## src/rtl/vip_bch_serial_encoder.sv

```systemverilog
// Bit-serial systematic BCH encoder.
// Accepts one D-bit message word, then streams D message bits MSB-first
// followed by E parity bits MSB-first. Parity comes from a generator-polynomial
// LFSR that divides m(x)*x^E by g(x) as the message bits go out.
module vip_bch_serial_encoder #(
    parameter int unsigned D        = 21,
    parameter int unsigned E        = 10,
    parameter int unsigned N        = 31,
    parameter logic [E:0]  GEN_POLY = 11'h769
) (
    input  logic         clk,
    input  logic         rst,
    input  logic         in_valid,
    output logic         in_ready,
    input  logic [D-1:0] in_data,
    output logic         out_valid,
    input  logic         out_ready,
    output logic         out_bit,
    output logic         out_last,
    output logic         out_parity,
    output logic         busy
);

    localparam int unsigned MaxDE = (D > E) ? D : E;
    localparam int unsigned CW    = $clog2(MaxDE + 1);

    // Reject unusable code parameters at elaboration time.
    if (D < 1 || E < 1 || D + E > N) begin : g_bad_len
        $error("vip_bch_serial_encoder: need 1 <= D and D+E <= N");
    end
    if (GEN_POLY[E] != 1'b1 || GEN_POLY[0] != 1'b1) begin : g_bad_poly
        $error("vip_bch_serial_encoder: GEN_POLY must have bit E and bit 0 set");
    end

    typedef enum logic [1:0] {
        StIdle,
        StData,
        StParity
    } state_e;

    state_e          state_q;
    logic [D-1:0]    shift_q;
    logic [E-1:0]    lfsr_q;
    logic [CW-1:0]   cnt_q;
    logic            in_ready_q;
    logic            out_valid_q;
    logic            out_parity_q;
    logic            out_last_q;
    logic            busy_q;

    logic            lfsr_fb_d;
    logic [E-1:0]    lfsr_data_d;
    logic [E-1:0]    lfsr_par_d;
    logic [CW-1:0]   cnt_inc_d;

    // Current codeword bit: message MSB in DATA, remainder MSB in PARITY.
    always_comb begin
        out_bit = 1'b0;
        if (out_valid_q) begin
            out_bit = out_parity_q ? lfsr_q[E-1] : shift_q[D-1];
        end
    end

    // LFSR next values: divide-by-g(x) step for data, plain shift-out for parity.
    always_comb begin
        lfsr_fb_d   = shift_q[D-1] ^ lfsr_q[E-1];
        lfsr_data_d = (lfsr_q << 1) ^ (lfsr_fb_d ? GEN_POLY[E-1:0] : '0);
        lfsr_par_d  = lfsr_q << 1;
        cnt_inc_d   = cnt_q + CW'(1);
    end

    // Sequencing FSM; all handshake/status outputs are registered here.
    always_ff @(posedge clk or posedge rst) begin
        if (rst) begin
            state_q      <= StIdle;
            shift_q      <= '0;
            lfsr_q       <= '0;
            cnt_q        <= '0;
            in_ready_q   <= 1'b1;
            out_valid_q  <= 1'b0;
            out_parity_q <= 1'b0;
            out_last_q   <= 1'b0;
            busy_q       <= 1'b0;
        end else begin
            unique case (state_q)
                StIdle: begin
                    if (in_valid) begin
                        shift_q      <= in_data;
                        lfsr_q       <= '0;
                        cnt_q        <= '0;
                        in_ready_q   <= 1'b0;
                        out_valid_q  <= 1'b1;
                        out_parity_q <= 1'b0;
                        out_last_q   <= 1'b0;
                        busy_q       <= 1'b1;
                        state_q      <= StData;
                    end
                end
                StData: begin
                    if (out_ready) begin
                        lfsr_q  <= lfsr_data_d;
                        shift_q <= shift_q << 1;
                        if (cnt_q == CW'(D - 1)) begin
                            cnt_q        <= '0;
                            out_parity_q <= 1'b1;
                            out_last_q   <= (E == 1);
                            state_q      <= StParity;
                        end else begin
                            cnt_q <= cnt_inc_d;
                        end
                    end
                end
                StParity: begin
                    if (out_ready) begin
                        lfsr_q <= lfsr_par_d;
                        if (cnt_q == CW'(E - 1)) begin
                            cnt_q        <= '0;
                            in_ready_q   <= 1'b1;
                            out_valid_q  <= 1'b0;
                            out_parity_q <= 1'b0;
                            out_last_q   <= 1'b0;
                            busy_q       <= 1'b0;
                            state_q      <= StIdle;
                        end else begin
                            cnt_q      <= cnt_inc_d;
                            out_last_q <= (cnt_inc_d == CW'(E - 1));
                        end
                    end
                end
                default: begin
                    state_q <= StIdle;
                end
            endcase
        end
    end

    assign in_ready   = in_ready_q;
    assign out_valid  = out_valid_q;
    assign out_parity = out_parity_q;
    assign out_last   = out_last_q;
    assign busy       = busy_q;

endmodule

```

## config.mk

```make
export PLATFORM = asap7
export DESIGN_NAME = vip_bch_serial_encoder
export DESIGN_NICKNAME = d
export VERILOG_FILES = /design/src/rtl/vip_bch_serial_encoder.sv
export SDC_FILE = /design/constraint.sdc
export NUM_CORES = 1
export LEC_CHECK = 0
export BUFFER_PORTS_ARGS = -buffer_cell BUFx4_ASAP7_75t_R
export CAP_MARGIN = 15
export CORE_UTILIZATION = 60
export CORNER = BC
export CTS_BUF_LIST = BUFx4_ASAP7_75t_R BUFx8_ASAP7_75t_R
export DETAILED_ROUTE_END_ITERATION = 12
export PLACE_DENSITY_LB_ADDON = 0.1
export SLEW_MARGIN = 30
export SYNTH_ARGS = -nofsm -noshare
export SYNTH_HDL_FRONTEND = slang
export SYNTH_SLANG_ARGS = --single-unit
```

## constraint.sdc

```tcl
# times in ps, capacitances in fF
create_clock -name clk -period 245 [get_ports clk]
set_input_delay 36.75 -clock clk [delete_from_list [all_inputs] [get_ports clk]]
set_output_delay 36.75 -clock clk [all_outputs]
set_load 5 [all_outputs]
```

==> After elaboration in Yosys (flattened, before gate mapping) <==
Cells that the tools add are included.
W data, S select, Z words.
{ "classes": {"n_mux": 38, "n_eq_ne": 10, "n_reduce_logical": 10, "addsub": 1, "n_bitwise": 2} }
{ "op_table": {"columns": ["op", "count"], "rows": [
  ["$mux W21", 2],
  ["$pmux W21 S2", 1],
  ["$mux W10", 4],
  ["$pmux W10 S3", 1],
  ["$mux W5", 5],
  ["$pmux W5 S3", 1],
  ["$mux W1", 14],
  ["$eq A5 B4 Y1 const B", 2],
  ["$mux W2", 5],
  ["$ne A2 B2 Y1 const B", 5],
  ["$reduce_and A5 Y1", 2],
  ["$xor A10 B10 Y10", 1],
  ["$reduce_and A4 Y1", 2],
  ["$pmux W1 S3", 2],
  ["$pmux W2 S3", 1],
  ["$reduce_and A6 Y1", 1],
  ["$add A5 B1 Y5 const B", 1],
  ["$eq A5 B5 Y1 const B", 1],
  ["$pmux W1 S2", 2],
  ["$reduce_bool A2 Y1", 2],
  ["$reduce_and A3 Y1", 1],
  ["$reduce_bool A3 Y1", 1],
  ["$eq A2 B1 Y1 const B", 1],
  ["$eq A2 B2 Y1 const B", 1],
  ["2 further kinds", 2]
]} }
{ "totals": {"out_inout_bits": 6, "inputBits": 25, "regBits": 42, "word_cells": 69} }

==> Logic depth before layout (Yosys ltp) <==
Gate-level depths: netlist (run 1).
{ "logic_depth": {"word_depth": 5, "ltp_mapped": 7, "mapped_depth_nobuf": 5} }

==> Worst setup path after synthesis (run 1) <==
OpenSTA, ideal clock, no wires.
{ "synth_path": {"kind": "register to register", "from": "register state_q[1]", "to": "register out_last_q (netlist: out_last)", "period_less_slack_ps": 178.4, "arrival_time_ps": 163.8, "setup_time_ps": 14.7, "n_path_buf": 2, "path_slack_ps": 66.6, "stages_incl_launch_ff": 8, "cell_sequence": "DFFASRHQNx1 BUFx12f AND2x4 AO21x2 AO22x2 BUFx12f OAI21x1 AO21x2"} }
{ "synth_between": {"elab_chain_cells": 3} }
{ "synth_lines": {"columns": ["element", "line_no", "text"], "rows": [
  ["from (decl)", "41", "state_e state_q;"],
  ["from (signal assigned)", "75", "state_q <= StIdle;"],
  ["from (signal assigned)", "96", "state_q <= StData;"],
  ["from (signal assigned)", "107", "state_q <= StParity;"],
  ["$eq A2 B1 Y1 (tied with other cells)", "85", "unique case (state_q)"],
  ["$ne A2 B2 Y1 (no source line) or $reduce_bool A3 Y1 (tied branches)", null, null],
  ["$reduce_and A5 Y1 (no source line)", null, null],
  ["to (signal assigned)", "106", "out_last_q <= (E == 1);"],
  ["to (signal assigned)", "126", "out_last_q <= (cnt_inc_d == CW'(E - 1));"],
  ["to (decl)", "48", "logic out_last_q;"]
]} }
Parallel ways exist; a longest one is shown, timed or not.
A chain may end at the register's enable or synchronous reset.

==> Worst setup path in the final report (run 1) <==
Ends and elaborated chain as after synthesis.

==> results.yml, run 1 <==
clock_tree:
  cts_setup_buffers: 0
  cts_buffer_depth: 2
  postCtsHoldBufs: 0
  cts.htree.levels: 2
  clock_latency_ps: 42
  cts_sinks: 42
  cts_buffers: 5
  cts_root_buffer: "BUFx4"
  cts-resized-gates: 0
  path_clk_slew_ps: 18
  cts_tree: "built"
global_route:
  grt_pass1_wl_um: 922
  grt_start_max_net_pins: 42
  grt_pass1_vias: 2085
  gr-usage-all-layers: 0.0786
  overflow: 0
sta:
  worstMarginPinSlew_ps: 106
  final.period_utilization: 0.806
  grt_setup_unrepaired: "no"
  fin_worst_skew_ps: 2.75
  holdWs_ps: 19.0
  slew_violations: 0
  hold_violations: 0
  period_minus_slack_ps: 197
  fmax_ghz: 5.07
  fin_setup_tns_ps: 0
  relSlewSlack: 0.669
  setup_viol: 0
route:
  post_drt_wl_per_cell_um: 1.60
  viasPerCell: 6.78
  drc: 0
  drt-total-wl_um: 536
  ant_nets: 0
  firstDrtPassIters: 3
  vias: 2263
  drt-initial-drc-count: 69
critical_path:
  cp_max_fo: 14
  r2r_start: "state_q[1]$_DFFE_PP0P_"
  max_stage_delay_ps: 44
  path_class: "reg -> reg"
  r2r_setup_slack_ps: 48
  cp-endpoint: "out_last$_DFFE_PP0P_"
  cp-startpoint: "state_q[1]$_DFFE_PP0P_"
  critical_path.slowest_cell: "DFFASRHQNx1"
  cp-start-kind: "flip-flop"
  ff2ff_path_depth: 6
  crit_chain: "BUFx3 -> AND2x4 -> AO21x2 -> AO22x2 -> AND5x1 -> AO21x2"
  cpMostUsedCell: "AO21x2"
  regToRegEndpoint: "out_last$_DFFE_PP0P_"
  crit_required_ps: 275
  cp-end-kind: "flip-flop"
  crit_arrival_ps: 227
synth:
  async_flop_share: 1.00
  netlist.area_leader.share: 0.470
  syn_avg_cell_area_um2: 0.160
  yosysMostFrequentCell: "DFFASRHQNx1"
  synth_ff_type: "DFFASRHQNx1"
  synth-seq-cells: 42
  synth_area_leaders: "DFFASRHQNx1, OA211x2, AOI21x1, NAND2x1, OAI22x1"
  synth_cell_types: 35
  syn-instance-count: 212
  ys_seq_area_frac: 0.470
  synth_area_leader_cell: "DFFASRHQNx1"
  netlist_area_um2: 33.9
  netlist_top_cells_count: "DFFASRHQNx1, NAND2x1, OA211x2, AOI21x1, INVx1"
  synth_warnings: 1
die:
  io_pins: 31
  die-area_um2: 90.5
  core_area_um2: 54.3
  rows: 27
  die_x_um: 9.51
  initial_core_util: 0.623
  die_y_um: 9.51
finish:
  instances_no_fill: 334
  finish.instance_area_um2: 39.6
  synthToLayoutAreaGrowth_pct: 17.0
  drive_gt1_frac: 0.346
  num_antenna_cells: 0
  nets: 305
power_and_ir_drop:
  irDropWorstVdd_v: 0.00555
  pwr_density_cell_nw_per_um2: 30200
  leakage_nw: 20.7
  totalPowerFinal_w: 0.00120
placed_design:
  portBuffers: 30
  postPlaceCellArea_um2: 39.0
  place_inst: 327
  gp_congestion: 0.547
  dp_hpwl_um: 394
worst_hold_path:
  min_path_type: "in -> reg"
run_status:
  status: "finished, final reports clean"
flow_run:
  drv_cap: 0
## worst max-delay path, delay by kind of cell, from the launching register on
family          cells  cell delay, ps
simple gates        2              51
buf+inv             1              24
flops               1              44
compound gates      3              65
## cell type report
cell class | count | area [um^2]
Tap cell | 54 | 1.57
Inverter | 16 | 0.758
Clock inverter | 2 | 0.117
Fill cell | 299 | 14.7
Tie cell | 42 | 1.84
Sequential cell | 42 | 15.9
Multi-Input combinational cell | 138 | 15.2
Timing Repair Buffer | 35 | 3.67
Clock buffer | 5 | 0.510
## through the flow
step	util	worst slack, ps
floorplan	-	66.6
global placement	0.718	50.2
detailed placement	0.718	48.6
CTS	0.729	47.5
global route	0.729	43.7
finish	0.729	47.6
## cells by family (layout without fill, tap and decap cells)
kind of cell | after synthesis | in the layout | synth area share
AO/OA/AOI/OAI | 79 | 79 | 0.273
XOR/XNOR | 6 | 6 | 0.0284
adder cells (fa/ha/maj) | 1 | 1 | 0.00388
buffers and inverters | 31 | 58 | 0.0788
flip-flops | 42 | 42 | 0.470
other | 1 | 42 | 0.00129
AND/OR/NAND/NOR | 52 | 52 | 0.144
## cells in the final DEF (no fill, tap or decap), drive strengths merged, types with 2 or more instances in the layout
cell type	n
BUF	40
AND5	3
DFFASRHQN	42
NAND2	24
AOI21	21
OA211	22
INV	18
XOR2	6
TIEHI	42
OA21	4
OAI21	7
OR2	4
OAI22	10
AND3	5
AND2	8
AO21	11
OR3	5
AO22	2
AND4	2
## power breakdown
| group | internal (W) | switching, W |
|---|---|---|
| sequential | 0.000405 | 0.000102 |
| combinational | 0.000289 | 0.000269 |
| clock | 0.0000518 | 0.0000808 |
| total | 0.000745 | 0.000452 |
## sequential cells by signal, indices dropped and copies added, names as in the netlist
register    count
lfsr_q         10
shift_q        21
cnt_q           5
in_ready        1
state_q         2
busy            1
out_parity      1
out_last        1
## worst min path at each step
stage / endpoint / cells after the start / from
global placement: shift_q[17]$_DFFE_PP0P_ / 1 / shift_q[17]$_DFFE_PP0P_
detailed placement: shift_q[7]$_DFFE_PP0P_ / 1 / shift_q[7]$_DFFE_PP0P_
CTS: shift_q[0]$_DFFE_PP0P_ / 3 / in_data[0]
finish: shift_q[0]$_DFFE_PP0P_ / 3 / in_data[0]
global route: shift_q[0]$_DFFE_PP0P_ / 3 / in_data[0]
floorplan: shift_q[10]$_DFFE_PP0P_ / 1 / shift_q[10]$_DFFE_PP0P_
## per-layer routing
metal	wire length, um	part of all wire	vias to the layer above	track usage
M5	22	0.041	0	0.0302
M7	0	0	-	0
M1	-	-	836	-
M3	259	0.48	142	0.147
M4	48	0.090	23	0.0225
M6	0	0	0	0
M2	206	0.38	1262	0.188
No activity file was read; power rests on OpenSTA's default activity.
==> run 2: changes to the inputs <==
--- a/config.mk
+++ b/config.mk
@@ -7,7 +7,7 @@
 export LEC_CHECK = 0
 export BUFFER_PORTS_ARGS = -buffer_cell BUFx4_ASAP7_75t_R
 export CAP_MARGIN = 15
-export CORE_UTILIZATION = 60
+export CORE_UTILIZATION = 54
 export CORNER = BC
 export CTS_BUF_LIST = BUFx4_ASAP7_75t_R BUFx8_ASAP7_75t_R
 export DETAILED_ROUTE_END_ITERATION = 12
==> constraint.sdc (replaced) <==
# times in ps, capacitances in fF
create_clock -name clk -period 180 [get_ports clk]
set_input_delay 27 -clock clk [delete_from_list [all_inputs] [get_ports clk]]
set_output_delay 27 -clock clk [all_outputs]
set_load 5 [all_outputs]
==> results.yml, run 2 (synthesis results as in run 1) <==
die:
  core_area_um2: 61.7
  die-area_um2: 98.3
  rows: 29
  io_pins: 31
  die_x_um: 9.92
  die_y_um: 9.92
  initial_core_util: 0.548
finish:
  fillers: 324
  drive_gt1_frac: 0.409
  num_antenna_cells: 0
  final_cell_mix: "DFFASRHQNx1, TIEHIx1, BUFx4"
  regMostFlops: "shift_q"
  largest_reg_flops: 21
  instances_no_fill: 366
  top_regs: "shift_q x21, lfsr_q x10, cnt_q x5"
  finish.instance_area_um2: 42.6
  nets: 332
  synthToLayoutAreaGrowth_pct: 25.7
placed_design:
  postPlaceCellArea_um2: 40.7
  place_inst: 347
  pre_cts_ws_ps: 4.18
  portBuffers: 30
  gp_congestion: 0.538
  dp_hpwl_um: 428
power_and_ir_drop:
  power.switching_w: 0.000651
  cell_internal_pwr_w: 0.00111
  pwr-share-clk: 0.123
  power_frac_comb: 0.492
  leakage_nw: 23.8
  irDropWorstVdd_v: 0.00754
  swShare: 0.369
  seq_power_share: 0.385
  pwr_density_cell_nw_per_um2: 41400
worst_hold_path:
  min_path_type: "in -> async"
critical_path:
  crit_required_ps: 210
  crit_arrival_ps: 208
  path_class: "reg -> reg"
  cp_max_fo: 6
  cp-start-kind: "flip-flop"
  cp-end-kind: "flip-flop"
clock_tree:
  cts_sinks: 42
  cts_tree: "built"
  cts.htree.levels: 2
  clock_latency_ps: 42
  cts_buffers: 5
  cts_root_buffer: "BUFx4"
  cts_buffer_depth: 2
  path_clk_slew_ps: 20
route:
  drc: 0
  dr_wl_m4_um: 55
  m3WireLength_um: 299
  drt-total-wl_um: 603
  viasPerCell: 6.50
  wl_m2_um: 226
  post_drt_wl_per_cell_um: 1.65
  vias: 2378
  ant_nets: 0
  firstDrtPassIters: 2
  drt-initial-drc-count: 63
global_route:
  grt_pass1_wl_um: 978
  grt_pass1_vias: 2188
  gr-usage-all-layers: 0.0760
  overflow: 0
  grt_start_max_net_pins: 43
sta:
  fmax_ghz: 5.62
  holdWs_ps: 3.67
  setup_viol: 0
  period_minus_slack_ps: 178
  setup_ws_ps: 2.18
  fin_worst_skew_ps: 2.48
  worstMarginPinSlew_ps: 74.6
  final.period_utilization: 0.988
  relSlewSlack: 0.767
  slew_violations: 0
  hold_violations: 0
run_status:
  status: "finished, final reports clean"
flow_run:
  drv_cap: 0
[run 2: area by class of cell]
class	instances	area [um^2]	share of cell area
Clock buffer	6	0.685	0.0161
Clock inverter	2	0.146	0.00343
Inverter	16	0.773	0.0182
Multi-Input combinational cell	139	15.3	0.360
Sequential cell	42	15.9	0.374
Tap cell	58	1.69	0.0397
Tie cell	42	1.84	0.0432
Timing Repair Buffer	61	6.18	0.145
[run 2: path summary, 6_finish.rpt]
kind / from / to / slack, ps / cells after the start
max: state_q[0]$_DFFE_PP0P_ / out_last$_DFFE_PP0P_ / 2 / 5
min: rst / lfsr_q[6]$_DFFE_PP0P_ / 4 / 3
max reg2reg: state_q[0]$_DFFE_PP0P_ / out_last$_DFFE_PP0P_ / 2 / 5
min reg2reg: lfsr_q[1]$_DFFE_PP0P_ / lfsr_q[2]$_DFFE_PP0P_ / 38 / 1
max in group asynchronous: rst / in_ready$_DFFE_PP1P_ / 134 / 3
min in group clk: in_data[0] / shift_q[0]$_DFFE_PP0P_ / 10 / 3
[run 2: critical path, stage by stage, from the launching register on]
cell         delay, ps
DFFASRHQNx1         57
INVx4               14
AND2x2              21
AO22x2              28
AND5x1              31
AO21x2              13
[run 2: what timing repair did]
| action | in CTS | in global routing |
|---|---|---|
| resized for setup | 1 | 1 |
| setup buffers | 1 | 8 |
| cloned | 0 | 2 |
| endpoints found under the setup margin | 1 | 21 |
| pin swaps | 0 | 1 |
| hold buffers | 0 | 0 |
[run 2: power by group through the flow]
stage                     logic [W]  clock network, W  registers (W)
after global routing       0.000903          0.000228       0.000686
final                      0.000866          0.000217       0.000677
after global placement     0.000820                 0       0.000687
after floorplan            0.000718                 0       0.000674
after detailed placement   0.000829                 0       0.000688
after CTS                  0.000836          0.000220       0.000678
[run 2: through the flow]
| stage | power [W] | util | setup TNS [ps] |
|---|---|---|---|
| CTS | 0.00173 | 0.675 | 0 |
| global route | 0.00182 | 0.689 | -0.888 |
| global placement | 0.00151 | 0.660 | 0 |
| finish | 0.00176 | 0.689 | 0 |
| floorplan | 0.00139 | - | 0 |
| detailed placement | 0.00152 | 0.660 | 0 |
[run 2: per-layer routing]
metal	part of all wire	GRT usage
M2	0.37	0.180
M3	0.50	0.144
M4	0.091	0.0219
M5	0.036	0.0285
M6	0	0
M7	0	0
==> run 3: changes to the inputs <==
--- a/config.mk
+++ b/config.mk
@@ -5,7 +5,7 @@
 export SDC_FILE = /design/constraint.sdc
 export NUM_CORES = 1
 export LEC_CHECK = 0
-export BUFFER_PORTS_ARGS = -buffer_cell BUFx4_ASAP7_75t_R
+export BUFFER_PORTS_ARGS = -buffer_cell BUFx2_ASAP7_75t_R
 export CAP_MARGIN = 15
 export CORE_UTILIZATION = 54
 export CORNER = BC
==> results.yml, run 3 (synthesis results as in run 1) <==
finish:
  instances_no_fill: 368
  nets: 334
  largest_reg_flops: 21
  num_antenna_cells: 0
  top_regs: "shift_q x21, lfsr_q x10, cnt_q x5"
  synthToLayoutAreaGrowth_pct: 23.4
  regMostFlops: "shift_q"
  final_cell_mix: "DFFASRHQNx1, TIEHIx1, BUFx2"
  utilization: 0.677
  drive_gt1_frac: 0.410
sta:
  fmax_ghz: 5.64
  period_minus_slack_ps: 177
  grt_setup_unrepaired: "no"
  hold_violations: 0
  slew_violations: 0
  worstMarginPinSlew_ps: 54.9
  fin_worst_skew_ps: 2.98
  fin_setup_tns_ps: 0
  final.period_utilization: 0.986
  relSlewSlack: 0.828
  holdWs_ps: 2.14
  setup_viol: 0
power_and_ir_drop:
  pwr_density_cell_nw_per_um2: 41300
  irDropWorstVdd_v: 0.00712
  totalPowerFinal_w: 0.00173
  leakage_nw: 22.7
run_status:
  status: "finished, final reports clean"
placed_design:
  gp_congestion: 0.547
  portBuffers: 30
  place_inst: 347
  dp_hpwl_um: 427
critical_path:
  crit_arrival_ps: 209
  cp_max_fo: 9
  cp-end-kind: "flip-flop"
  path_class: "reg -> reg"
  crit_required_ps: 212
  cp-start-kind: "flip-flop"
global_route:
  gr-usage-all-layers: 0.0746
  grt_pass1_wl_um: 963
  grt_start_max_net_pins: 24
  overflow: 0
  grt_pass1_vias: 2137
die:
  rows: 29
  io_pins: 31
  die_x_um: 9.92
  die_y_um: 9.92
  initial_core_util: 0.548
  die-area_um2: 98.3
  core_area_um2: 61.7
clock_tree:
  cts_tree: "built"
  cts_buffers: 5
  cts_sinks: 42
  path_clk_slew_ps: 20
  cts_buffer_depth: 2
  cts_root_buffer: "BUFx4"
  cts.htree.levels: 2
  clock_latency_ps: 43
route:
  drt-initial-drc-count: 70
  vias: 2365
  drc: 0
  firstDrtPassIters: 4
  viasPerCell: 6.43
  post_drt_wl_per_cell_um: 1.60
  ant_nets: 0
  drt-total-wl_um: 590
flow_run:
  drv_cap: 0
worst_hold_path:
  min_path_type: "in -> async"
run 3: cell types whose count changed in the layout (fill, tap and decap cells not counted):
cell	previous run	this run
NAND2x1	23	24
BUFx4f	1	2
BUFx4	34	5
INVx4	1	3
BUFx2	1	31
BUFx8	1	0
BUFx6f	7	6
INVx3	2	1
run 3: area by class of cell:
type                    instances  area, um^2
flip-flops and latches         42        15.9
clock inverters                 3       0.248
multi-input cells             140        15.4
repair buffers                 62        5.38
inverters                      16       0.773
well taps                      58        1.69
fillers                       336        20.0
tie cells                      42        1.84
clock buffers                   5       0.510
run 3: path summary, 6_finish.rpt:
kind	from	to	slack, ps	cells after the start
max	state_q[1]$_DFFE_PP0P_	cnt_q[4]$_DFFE_PP0P_	3	5
min	rst	lfsr_q[8]$_DFFE_PP0P_	2	3
max reg2reg	state_q[1]$_DFFE_PP0P_	cnt_q[4]$_DFFE_PP0P_	3	5
min reg2reg	shift_q[6]$_DFFE_PP0P_	shift_q[6]$_DFFE_PP0P_	39	1
max in group asynchronous	rst	in_ready$_DFFE_PP1P_	123	4
min in group clk	in_data[0]	shift_q[0]$_DFFE_PP0P_	5	3
run 3: stage by stage:
step	area [um^2]	setup slack, ps
CTS	40.7	0.587
detailed placement	39.8	3.82
finish	41.8	2.56
global route	41.8	0.0186
floorplan	35.6	1.56
global placement	39.8	5.82
run 3: repair_timing:
action                                  in CTS  in global routing
setup buffers                                1                  6
pin swaps                                    0                  1
hold buffers                                 1                  0
hold endpoints to repair                     6                  0
gates cloned                                 0                  5
gates resized for setup                      1                  5
endpoints found under the setup margin       1                 24
run 3: report_power, final:
group	switching (W)	total [W]	internal, W
Combinational	0.000394	0.000837	0.000443
Sequential	0.000136	0.000686	0.000550
Clock	0.000126	0.000203	0.0000769
run 3: metal layers:
layer | routed length [um] | part of all wire | track usage
M5 | 21 | 0.036 | 0.0267
M6 | 0 | 0 | 0
M7 | 0 | 0 | 0
M2 | 237 | 0.40 | 0.183
M3 | 285 | 0.48 | 0.137
M4 | 45 | 0.076 | 0.0219
run 3: critical path, cell delays in order (launching register included):
cell         delay, ps
DFFASRHQNx1         54
BUFx6f              21
AND2x2              20
AO22x2              26
AND5x1              31
AO21x2              13
